[config.mk]
export PLATFORM = ihp-sg13g2
export DESIGN_NAME = trap_ctrl
export DESIGN_NICKNAME = d
export VERILOG_FILES = /design/src/rtl/trap_ctrl.sv
export SDC_FILE = /design/constraint.sdc
export NUM_CORES = 1
export LEC_CHECK = 0
export ABC_AREA = 1
export BUFFER_PORTS_ARGS = -buffer_cell sg13g2_buf_2
export CAP_MARGIN = 20
export CORE_AREA = 20 20 181 184
export CTS_CLUSTER_DIAMETER = 60
export DETAILED_ROUTE_END_ITERATION = 10
export DIE_AREA = 0 0 201 204
export PLACE_DENSITY_LB_ADDON = 0.15
export RECOVER_POWER = 25
export REMOVE_ABC_BUFFERS = 1
export SKIP_CTS_REPAIR_TIMING = 1
export SLEW_MARGIN = 20
export SYNTH_ARGS = -nofsm -noshare
export SYNTH_HDL_FRONTEND = slang
export SYNTH_SLANG_ARGS = --single-unit
[constraint.sdc]
create_clock -name clk -period 2.65 [get_ports clk]
set_clock_uncertainty 0.2 [all_clocks]
set_input_delay 0.1325 -clock clk [delete_from_list [all_inputs] [get_ports clk]]
set_output_delay 0.1325 -clock clk [all_outputs]
set_load 0.01 [all_outputs]
[src/rtl/trap_ctrl.sv]
// trap_ctrl: machine-mode trap sequencer.
// Takes exceptions, masked interrupts and mret from the retire stage,
// performs the CSR save/restore sequence one write per cycle over the single
// trap CSR port, then issues a one-cycle redirect while holding the pipeline.
module trap_ctrl #(
    parameter logic [11:0] CSR_MSTATUS = 12'h300,
    parameter logic [11:0] CSR_MTVEC   = 12'h305,
    parameter logic [11:0] CSR_MEPC    = 12'h341,
    parameter logic [11:0] CSR_MCAUSE  = 12'h342,
    parameter logic [11:0] CSR_MTVAL   = 12'h343
) (
    input  logic        clk,
    input  logic        rst_n,
    input  logic        hx_valid_i,
    input  logic [31:0] inst_pc_i,
    input  logic [31:0] next_pc_i,
    input  logic [31:0] inst_i,
    input  logic        inst_ecall_i,
    input  logic        inst_ebreak_i,
    input  logic        inst_illegal_i,
    input  logic        inst_mret_i,
    input  logic        ex_trap_valid_i,
    input  logic        tcmp_trap_valid_i,
    input  logic        soft_trap_valid_i,
    input  logic        mstatus_MIE3_i,
    input  logic [31:0] mepc_i,
    output logic        trap_csr_we_o,
    output logic [11:0] trap_csr_addr_o,
    output logic [31:0] trap_csr_wdata_o,
    input  logic [31:0] trap_csr_rdata_i,
    output logic        trap_stall_o,
    output logic        trap_jump_o,
    output logic [31:0] trap_jump_addr_o
);

    typedef enum logic [2:0] {
        ST_IDLE      = 3'd0,
        ST_W_MEPC    = 3'd1,
        ST_W_MCAUSE  = 3'd2,
        ST_W_MTVAL   = 3'd3,
        ST_W_MSTATUS = 3'd4,
        ST_T_JUMP    = 3'd5,
        ST_M_MSTATUS = 3'd6,
        ST_M_JUMP    = 3'd7
    } state_e;

    localparam logic [31:0] CAUSE_ILLEGAL = 32'd2;
    localparam logic [31:0] CAUSE_EBREAK  = 32'd3;
    localparam logic [31:0] CAUSE_ECALL   = 32'd11;
    localparam logic [31:0] CAUSE_M_EXT   = 32'h8000_000B;
    localparam logic [31:0] CAUSE_M_SOFT  = 32'h8000_0003;
    localparam logic [31:0] CAUSE_M_TIMER = 32'h8000_0007;

    // Trap entry: MPIE takes the old MIE, MIE is cleared.
    function automatic logic [31:0] trap_mstatus(input logic [31:0] cur);
        logic [31:0] res;
        res    = cur;
        res[7] = cur[3];
        res[3] = 1'b0;
        return res;
    endfunction

    // mret: MIE restored from MPIE, MPIE set.
    function automatic logic [31:0] mret_mstatus(input logic [31:0] cur);
        logic [31:0] res;
        res    = cur;
        res[3] = cur[7];
        res[7] = 1'b1;
        return res;
    endfunction

    // Trap target: direct base, or vectored offset for interrupts in mode 01.
    function automatic logic [31:0] trap_target(input logic [31:0] tvec,
                                                input logic [31:0] cause);
        logic [31:0] base;
        base = tvec & 32'hFFFF_FFFC;
        if (cause[31] && (tvec[1:0] == 2'b01)) begin
            return base + ((cause & 32'h7FFF_FFFF) << 2);
        end else begin
            return base;
        end
    endfunction

    state_e      state_q, state_d;
    logic [31:0] cause_q, cause_d;
    logic [31:0] epc_q,   epc_d;
    logic [31:0] tval_q,  tval_d;

    logic        exc_s;
    logic        irq_s;
    logic        idle_s;
    logic        accept_trap_s;
    logic        accept_mret_s;

    // Qualify incoming events; only an IDLE cycle with a retiring instruction accepts.
    always_comb begin
        idle_s        = (state_q == ST_IDLE);
        exc_s         = inst_illegal_i | inst_ebreak_i | inst_ecall_i;
        irq_s         = ex_trap_valid_i | soft_trap_valid_i | tcmp_trap_valid_i;
        accept_trap_s = idle_s & hx_valid_i &
                        (exc_s | (~inst_mret_i & mstatus_MIE3_i & irq_s));
        accept_mret_s = idle_s & hx_valid_i & ~exc_s & inst_mret_i;
    end

    // State and trap context registers.
    always_ff @(posedge clk or negedge rst_n) begin
        if (!rst_n) begin
            state_q <= ST_IDLE;
            cause_q <= 32'd0;
            epc_q   <= 32'd0;
            tval_q  <= 32'd0;
        end else begin
            state_q <= state_d;
            cause_q <= cause_d;
            epc_q   <= epc_d;
            tval_q  <= tval_d;
        end
    end

    // Next-state logic and capture of cause/epc/tval at accept.
    always_comb begin
        state_d = state_q;
        cause_d = cause_q;
        epc_d   = epc_q;
        tval_d  = tval_q;
        case (state_q)
            ST_IDLE: begin
                if (accept_trap_s) begin
                    state_d = ST_W_MEPC;
                    if (inst_illegal_i) begin
                        cause_d = CAUSE_ILLEGAL;
                        tval_d  = inst_i;
                        epc_d   = inst_pc_i;
                    end else if (inst_ebreak_i) begin
                        cause_d = CAUSE_EBREAK;
                        tval_d  = inst_pc_i;
                        epc_d   = inst_pc_i;
                    end else if (inst_ecall_i) begin
                        cause_d = CAUSE_ECALL;
                        tval_d  = 32'd0;
                        epc_d   = inst_pc_i;
                    end else if (ex_trap_valid_i) begin
                        cause_d = CAUSE_M_EXT;
                        tval_d  = 32'd0;
                        epc_d   = next_pc_i;
                    end else if (soft_trap_valid_i) begin
                        cause_d = CAUSE_M_SOFT;
                        tval_d  = 32'd0;
                        epc_d   = next_pc_i;
                    end else begin
                        cause_d = CAUSE_M_TIMER;
                        tval_d  = 32'd0;
                        epc_d   = next_pc_i;
                    end
                end else if (accept_mret_s) begin
                    state_d = ST_M_MSTATUS;
                end else begin
                    state_d = ST_IDLE;
                end
            end
            ST_W_MEPC:    state_d = ST_W_MCAUSE;
            ST_W_MCAUSE:  state_d = ST_W_MTVAL;
            ST_W_MTVAL:   state_d = ST_W_MSTATUS;
            ST_W_MSTATUS: state_d = ST_T_JUMP;
            ST_T_JUMP:    state_d = ST_IDLE;
            ST_M_MSTATUS: state_d = ST_M_JUMP;
            ST_M_JUMP:    state_d = ST_IDLE;
            default:      state_d = ST_IDLE;
        endcase
    end

    // Output decode: CSR port driven from the current state, stall also covers the accept cycle.
    always_comb begin
        trap_csr_we_o    = 1'b0;
        trap_csr_addr_o  = 12'd0;
        trap_csr_wdata_o = 32'd0;
        trap_jump_o      = 1'b0;
        trap_jump_addr_o = 32'd0;
        trap_stall_o     = ~idle_s | accept_trap_s | accept_mret_s;
        case (state_q)
            ST_W_MEPC: begin
                trap_csr_we_o    = 1'b1;
                trap_csr_addr_o  = CSR_MEPC;
                trap_csr_wdata_o = epc_q;
            end
            ST_W_MCAUSE: begin
                trap_csr_we_o    = 1'b1;
                trap_csr_addr_o  = CSR_MCAUSE;
                trap_csr_wdata_o = cause_q;
            end
            ST_W_MTVAL: begin
                trap_csr_we_o    = 1'b1;
                trap_csr_addr_o  = CSR_MTVAL;
                trap_csr_wdata_o = tval_q;
            end
            ST_W_MSTATUS: begin
                trap_csr_we_o    = 1'b1;
                trap_csr_addr_o  = CSR_MSTATUS;
                trap_csr_wdata_o = trap_mstatus(trap_csr_rdata_i);
            end
            ST_T_JUMP: begin
                trap_csr_addr_o  = CSR_MTVEC;
                trap_jump_o      = 1'b1;
                trap_jump_addr_o = trap_target(trap_csr_rdata_i, cause_q);
            end
            ST_M_MSTATUS: begin
                trap_csr_we_o    = 1'b1;
                trap_csr_addr_o  = CSR_MSTATUS;
                trap_csr_wdata_o = mret_mstatus(trap_csr_rdata_i);
            end
            ST_M_JUMP: begin
                trap_jump_o      = 1'b1;
                trap_jump_addr_o = mepc_i & 32'hFFFF_FFFC;
            end
            default: begin
                trap_csr_we_o    = 1'b0;
            end
        endcase
    end

endmodule

==> flow_metrics.tcl, run 1 <==
set metrics [dict create \
    ys_warn_count 1 \
    initialDrtViolationCount 244 \
    vias 6168 \
    layout_common_cells "241 x buf_2, 182 x nand2_1, 136 x o21ai_1" \
    holdPathEnd "cause_q[31]$_DFFE_PN0P_" \
    worst_r2r_endpoint "cause_q[2]$_DFFE_PN0P_" \
    synth_area_per_cell_um2 12.4 \
    synth_comb_area_leader "simple AND/OR/NAND/NOR gates" \
    vias_per_cell 5.38 \
    dr.pass1.iters 4 \
    p_sw_frac 0.288 \
    switching_power_mw 1.55 \
    setup_viol 13 \
    regArea_mm2 0.00353 \
    post_drt_wl_per_cell_um 27.0 \
    grt_max_degree 17 \
    first_global_vias 5812 \
    crit_type "register to output pin" \
    die_area_mm2 0.0410 \
    r2r_slack_ps 460 \
    core_area_mm2 0.0255 \
    hpwl_mm 24.9 \
    relSlewSlack 0.841 \
    p_int_mw 3.84 \
    reg2regPathDepth 9 \
    fin_ws_ps -471 \
    violations "fanout limit, setup timing" \
    design_area_mm2 0.0142 \
    combPwrFrac 0.323 \
    multi_input_area_mm2 0.00466 \
    tap_cells 0 \
    drc_errors 0 \
    grt_overflow_total 0 \
    p_total_mw 5.40 \
    cts_tree "built" \
    synth_xor_area_frac 0.00491 \
    drv_fanout 1 \
    worst_pin_slew_ps 399 \
    cp_max_fo 6 \
    clockBufferDepth 2 \
    antenna_found_initial 0 \
    clock_latency_ps 290 \
    start_kind "register" \
    gp_congestion 0.578 \
    slew_violations 0 \
    cts.clk_slew.worst_paths_ps 30 \
    hp-class "input pin to register" \
    muxShareOfSynthArea 0 \
    cts_made_buffers 17 \
    p_seq_frac 0.436 \
    min_period_over_period 1.18 \
    synth_flop_cell "dfrbpq_1" \
    yosysSeqAreaShare 0.398 \
    fin_setup_tns_ps -2920 \
    track_usage 0.0926 \
    nNetsFinal 1312 \
    ios 250 \
    die_w_um 201 \
    htree_num_levels 4 \
    fin_crit_ps 3120 \
    min_from "inst_ecall_i" \
    fmax_mhz 320 \
    synthSimpleGateAreaFrac 0.306 \
    critPathRequiredTime_ps 2320 \
    grt_setup_unrepaired "yes" \
    ir_worst_vdd_uv 8810 \
    synthesis.area_mm2 0.00887 \
    place_ws_ps -126 \
    status "finished, violations left" \
    hold_depth 6 \
    drv_cap 0 \
    synthDistinctLibCells 23 \
    drive_gt1_frac 0.248 \
    clockRootBuffer "buf_8" \
    synth_cells 715 \
    place_area_mm2 0.0112 \
    synth_compound_area_frac 0.209 \
    antenna_left 0 \
    rows 42 \
    finalWirelength_mm 31.0 \
    grt_pass1_wl_mm 42.0 \
    antennaDiodeCount 0 \
    area_growth_pct 59.9 \
    critPathArrivalTime_ps 2790 \
    leakagePower_nw 811 \
    r2r_start "state_q[1]$_DFF_PN0_" \
    fp.dieH_um 204 \
    p_clk_frac 0.241 \
    cp-end-kind "output pin" \
    timing.final.hold_violations 0 \
    io_buffers 239 \
    final_common_cell "buf_2" \
    initial_core_util 0.347 \
    synth-seq-cells 72 \
    clock-sinks 72 \
    powerDensity_mw_per_mm2 381 \
    fillers 1521 \
]
==> worst max-delay path, cell delays in order, from the launching register on <==
cell and delay, ps:
dfrbpq_2 200, nor2_2 40, o21ai_1 190, nand2_2 90
nand2_2 50, nand4_1 170, nor3_2 160, nand4_1 200
nor3_2 150, nand4_1 130, buf_2 120, nor3_2 120
nand4_1 170, nor3_2 170, buf_8 120, nand3_1 100
buf_1 100, nand3_1 50, o21ai_1 50, buf_2 90
==> cell type report <==
| cell class | instances | area share |
|---|---|---|
| inverters | 52 | 0.0202 |
| clock buffers | 17 | 0.0528 |
| tie cells | 8 | 0.00409 |
| multi-input cells | 533 | 0.329 |
| clock inverters | 8 | 0.00307 |
| repair buffers | 457 | 0.342 |
| flip-flops and latches | 72 | 0.249 |
==> metrics by stage <==
| step | std cells | hold WS [ps] | util |
|---|---|---|---|
| 2_1_floorplan | 665 | 14.3 | - |
| 3_3_place_gp | 985 | 78.4 | 0.440 |
| 3_5_place_dp | 985 | 81.4 | 0.440 |
| 4_1_cts | 1010 | -151 | 0.471 |
| 5_1_grt | 1147 | 56.7 | 0.555 |
| 6_report | 1147 | 22.0 | 0.555 |
==> power by group through the flow <==
stage / sequential (mW) / combinational [mW] / clock (mW)
3_3_place_gp: 2.36 / 1.61 / 0
4_1_cts: 2.35 / 1.63 / 1.32
3_5_place_dp: 2.36 / 1.62 / 0
2_1_floorplan: 2.31 / 0.872 / 0
6_report: 2.35 / 1.74 / 1.30
5_1_grt: 2.39 / 1.94 / 1.36
==> cells in the mapped netlist, drive strengths merged, types with 2 or more instances <==
cell type    n  area (um^2)
nand2      193         1410
o21ai      136         1230
dfrbpq      72         3530
buf         57          437
inv         52          283
nand3       47          426
nand2b      43          390
a22oi       41          445
nor2        26          189
nor3        12          138
a21oi       11         99.8
a21o         6         76.2
nand4        5         54.4
nor2b        4         36.3
and2         3         27.2
nand3b       3         38.1
xnor2        2         29.0
==> metal layers <==
metal | track usage | vias to the layer above | routed length, um
Metal5 | 0 | - | 0
Metal4 | 0 | 0 | 679
Metal3 | 0.158 | 97 | 13800
Metal2 | 0.217 | 2783 | 16500
Metal1 | - | 3288 | -
==> logic make-up (layout without fill, tap and decap cells) <==
logic type             count (synthesis)  count (layout)
XOR/XNOR                               3               3
AO/OA/AOI/OAI                        194             194
flip-flops                            72              72
AND/OR/NAND/NOR                      336             336
buffers and inverters                109             534
other                                  1               8
==> worst max-delay path by stage <==
| stage | startpoint | end | cells after the start |
|---|---|---|---|
| finish | cause_q[1]$_DFFE_PN0P_ | trap_jump_addr_o[30] | 19 |
| global route | cause_q[0]$_DFFE_PN0P_ | trap_jump_addr_o[29] | 19 |
| CTS | cause_q[0]$_DFFE_PN0P_ | trap_jump_addr_o[29] | 17 |
| detailed placement | cause_q[0]$_DFFE_PN0P_ | trap_jump_addr_o[29] | 17 |
| global placement | cause_q[0]$_DFFE_PN0P_ | trap_jump_addr_o[29] | 17 |
| floorplan | inst_illegal_i | cause_q[2]$_DFFE_PN0P_ | 9 |
==> state kept, by name, indices dropped and copies added, names as in the netlist <==
signal   count
cause_q      5
epc_q       32
tval_q      32
state_q      3
Power figures use the tool's default switching activity.
==> run 2, diff against run 1 <==
- ABC_AREA: 1 -> 0
- CORE_AREA: 20 20 181 184 -> 20 20 188 191
- CTS_BUF_LIST: not set -> sg13g2_buf_4 sg13g2_buf_8
- DIE_AREA: 0 0 201 204 -> 0 0 208 211
==> run 2 against run 1 <==
Net effect:
- critical path depth fell by 11
- combinational power rose by 34%
- synthesized area rose by 9.9%
- routed wire length fell by 1.4%
- clock power fell by 39%
- count of clock-buffer cells in the layout did not move
- the flow finishes with violations (hold timing, fanout limit)
- register-to-register slack improved by 260 ps
- critical endpoint is now trap_csr_wdata_o[22]
==> flow_metrics.tcl, run 2 <==
set metrics [dict create \
    vias 6104 \
    vias_per_cell 5.53 \
    timing.final.hold_violations 4 \
    max_stage_delay_ps 350 \
    synth-seq-cells 72 \
    fin_ws_ps 444 \
    initial_core_util 0.350 \
    place_area_mm2 0.0120 \
    grt_setup_unrepaired "no" \
    grt_overflow_total 0 \
    tap_cells 0 \
    slew_violations 0 \
    finalWirelength_mm 30.5 \
    violations "hold timing, fanout limit" \
    htree_num_levels 4 \
    cts_made_buffers 17 \
    multi_input_area_mm2 0.00534 \
    fin_crit_ps 2210 \
    ios 250 \
    wl_metal4_um 668 \
    worst-path-buf-inv 6 \
    ys_warn_count 1 \
    clockBufferDepth 2 \
    track_usage 0.0889 \
    cp-end-kind "output pin" \
    drv_fanout 1 \
    area_growth_pct 43.8 \
    cpMostUsedCell "buf_1" \
    setup_viol 0 \
    leakagePower_nw 954 \
    yosysSeqAreaShare 0.362 \
    netlist_top_cells_count "135 x a21oi_1, 81 x nor2_1, 72 x dfrbpq_1" \
    cp_max_fo 8 \
    critPathArrivalTime_ps 1870 \
    clockRootBuffer "buf_8" \
    worst_path_max_delay_cell "nor2_1" \
    antenna_left 0 \
    antenna_found_initial 0 \
    relSlewSlack 0.841 \
    start_kind "register" \
    powerDensity_mw_per_mm2 392 \
    dp_cells 985 \
    ir_worst_vdd_uv 7120 \
    synth_flop_cell "dfrbpq_1" \
    synth_area_leaders "dfrbpq_1 36%, a21oi_1 13%, a22oi_1 7.1%, nor2b_1 6.1%, nor2_1 6.0%" \
    rows 44 \
    layout_common_cells "239 x buf_2, 135 x a21oi_1, 95 x buf_1" \
    clock-sinks 72 \
    top_regs "epc_q x32, tval_q x32, cause_q x5" \
    final_common_cell "buf_2" \
    io_buffers 239 \
    fillers 1705 \
    gp_congestion 0.582 \
    fmax_mhz 453 \
    dr.pass1.iters 4 \
    core_area_mm2 0.0279 \
    regArea_mm2 0.00353 \
    path_delay_family "buffers and inverters" \
    synthesis.area_mm2 0.00974 \
    antennaDiodeCount 0 \
    post_drt_wl_per_cell_um 27.6 \
    cts.clk_slew.worst_paths_ps 30 \
    nNetsFinal 1269 \
    die_w_um 208 \
    yosysTopAreaCell "dfrbpq_1" \
    drive_gt1_frac 0.240 \
    hpwl_mm 24.9 \
    place_ws_ps 689 \
    clock_latency_ps 230 \
    critPathRequiredTime_ps 2320 \
    design_area_mm2 0.0140 \
    die_area_mm2 0.0439 \
    first_global_vias 5980 \
    cts_tree "built" \
    fp.dieH_um 211 \
    synth_top_area_frac 0.362 \
    yosysMostFrequentCell "a21oi_1" \
    min_period_over_period 0.833 \
    worstPathCellList "buf_1 > inv_1 > nor2_1 > buf_1 > buf_1 > a22oi_1 > inv_1 > buf_2" \
    synth_area_per_cell_um2 13.4 \
    r2r_slack_ps 720 \
    dr_wl_metal3_mm 13.0 \
    drv_cap 0 \
    wirelength_metal2_mm 16.9 \
    status "finished, violations left" \
    crit_type "register to output pin" \
    final_cells 1104 \
    grt_pass1_wl_mm 43.5 \
    whs_ps -12.6 \
    drc_errors 0 \
    hp-class "input pin to register" \
    synthDistinctLibCells 31 \
    synth_cells 725 \
    worst_pin_slew_ps 398 \
    grt_max_degree 17 \
    initialDrtViolationCount 201 \
]
[run 2: final cells by class]
cell class                 instances  share of cell area
multi-input combinational        529               0.381
timing repair buffer             429               0.315
sequential                        72               0.252
clock buffer                      17              0.0286
inverter                          41              0.0159
tie                                8             0.00414
clock inverter                     8             0.00311
[run 2: logic make-up (layout without fill, tap and decap cells)]
kind of cell           Yosys count  in the layout  synth area share
AO/OA/AOI/OAI                  245            245             0.242
AND/OR/NAND/NOR                220            220             0.198
buffers and inverters          123            495            0.0889
flip-flops                      72             72             0.362
multiplexers                    33             33            0.0617
XOR/XNOR                        31             31            0.0462
other                            1              8          0.000745
[run 2: stage by stage]
step	TNS [ps]	hold WS (ps)	util	power, mW
2_1_floorplan	-83390	14.3	-	3.63
3_5_place_dp	0	93.1	0.432	4.62
3_3_place_gp	0	91.1	0.432	4.61
4_1_cts	0	-97.5	0.448	5.43
5_1_grt	0	-0.587	0.503	5.86
6_report	0	-12.6	0.503	5.49
[run 2: worst paths after layout]
kind                                              end  cells past startpoint             startpoint
worst min-delay path             epc_q[2]$_DFFE_PN0P_                      4           inst_pc_i[2]
max in group asynchronous       epc_q[19]$_DFFE_PN0P_                      4                  rst_n
worst max register to register  epc_q[19]$_DFFE_PN0P_                      8   state_q[0]$_DFF_PN0_
worst min register to register  epc_q[24]$_DFFE_PN0P_                      2  epc_q[24]$_DFFE_PN0P_
min in group asynchronous       epc_q[13]$_DFFE_PN0P_                      2                  rst_n
worst max-delay path             trap_csr_wdata_o[22]                      8   state_q[0]$_DFF_PN0_
[run 2: worst min-delay path, stage by stage]
cell and delay, ps:
buf_2 60, nor2b_1 70, a21oi_1 50, a21oi_1 70
[run 2: per-layer routing]
layer | up-vias | part of all wire | track usage
Metal1 | 3286 | - | -
Metal2 | 2723 | 0.55 | 0.219
Metal3 | 95 | 0.43 | 0.143
Metal4 | 0 | 0.022 | 0.000998
Metal5 | - | 0 | 0
[run 2: power breakdown]
part           switching (mW)  internal (mW)  total (mW)
Sequential              0.184           2.18        2.37
Combinational            1.25           1.08        2.34
Clock                   0.313          0.475       0.789
Total                    1.75           3.74        5.49
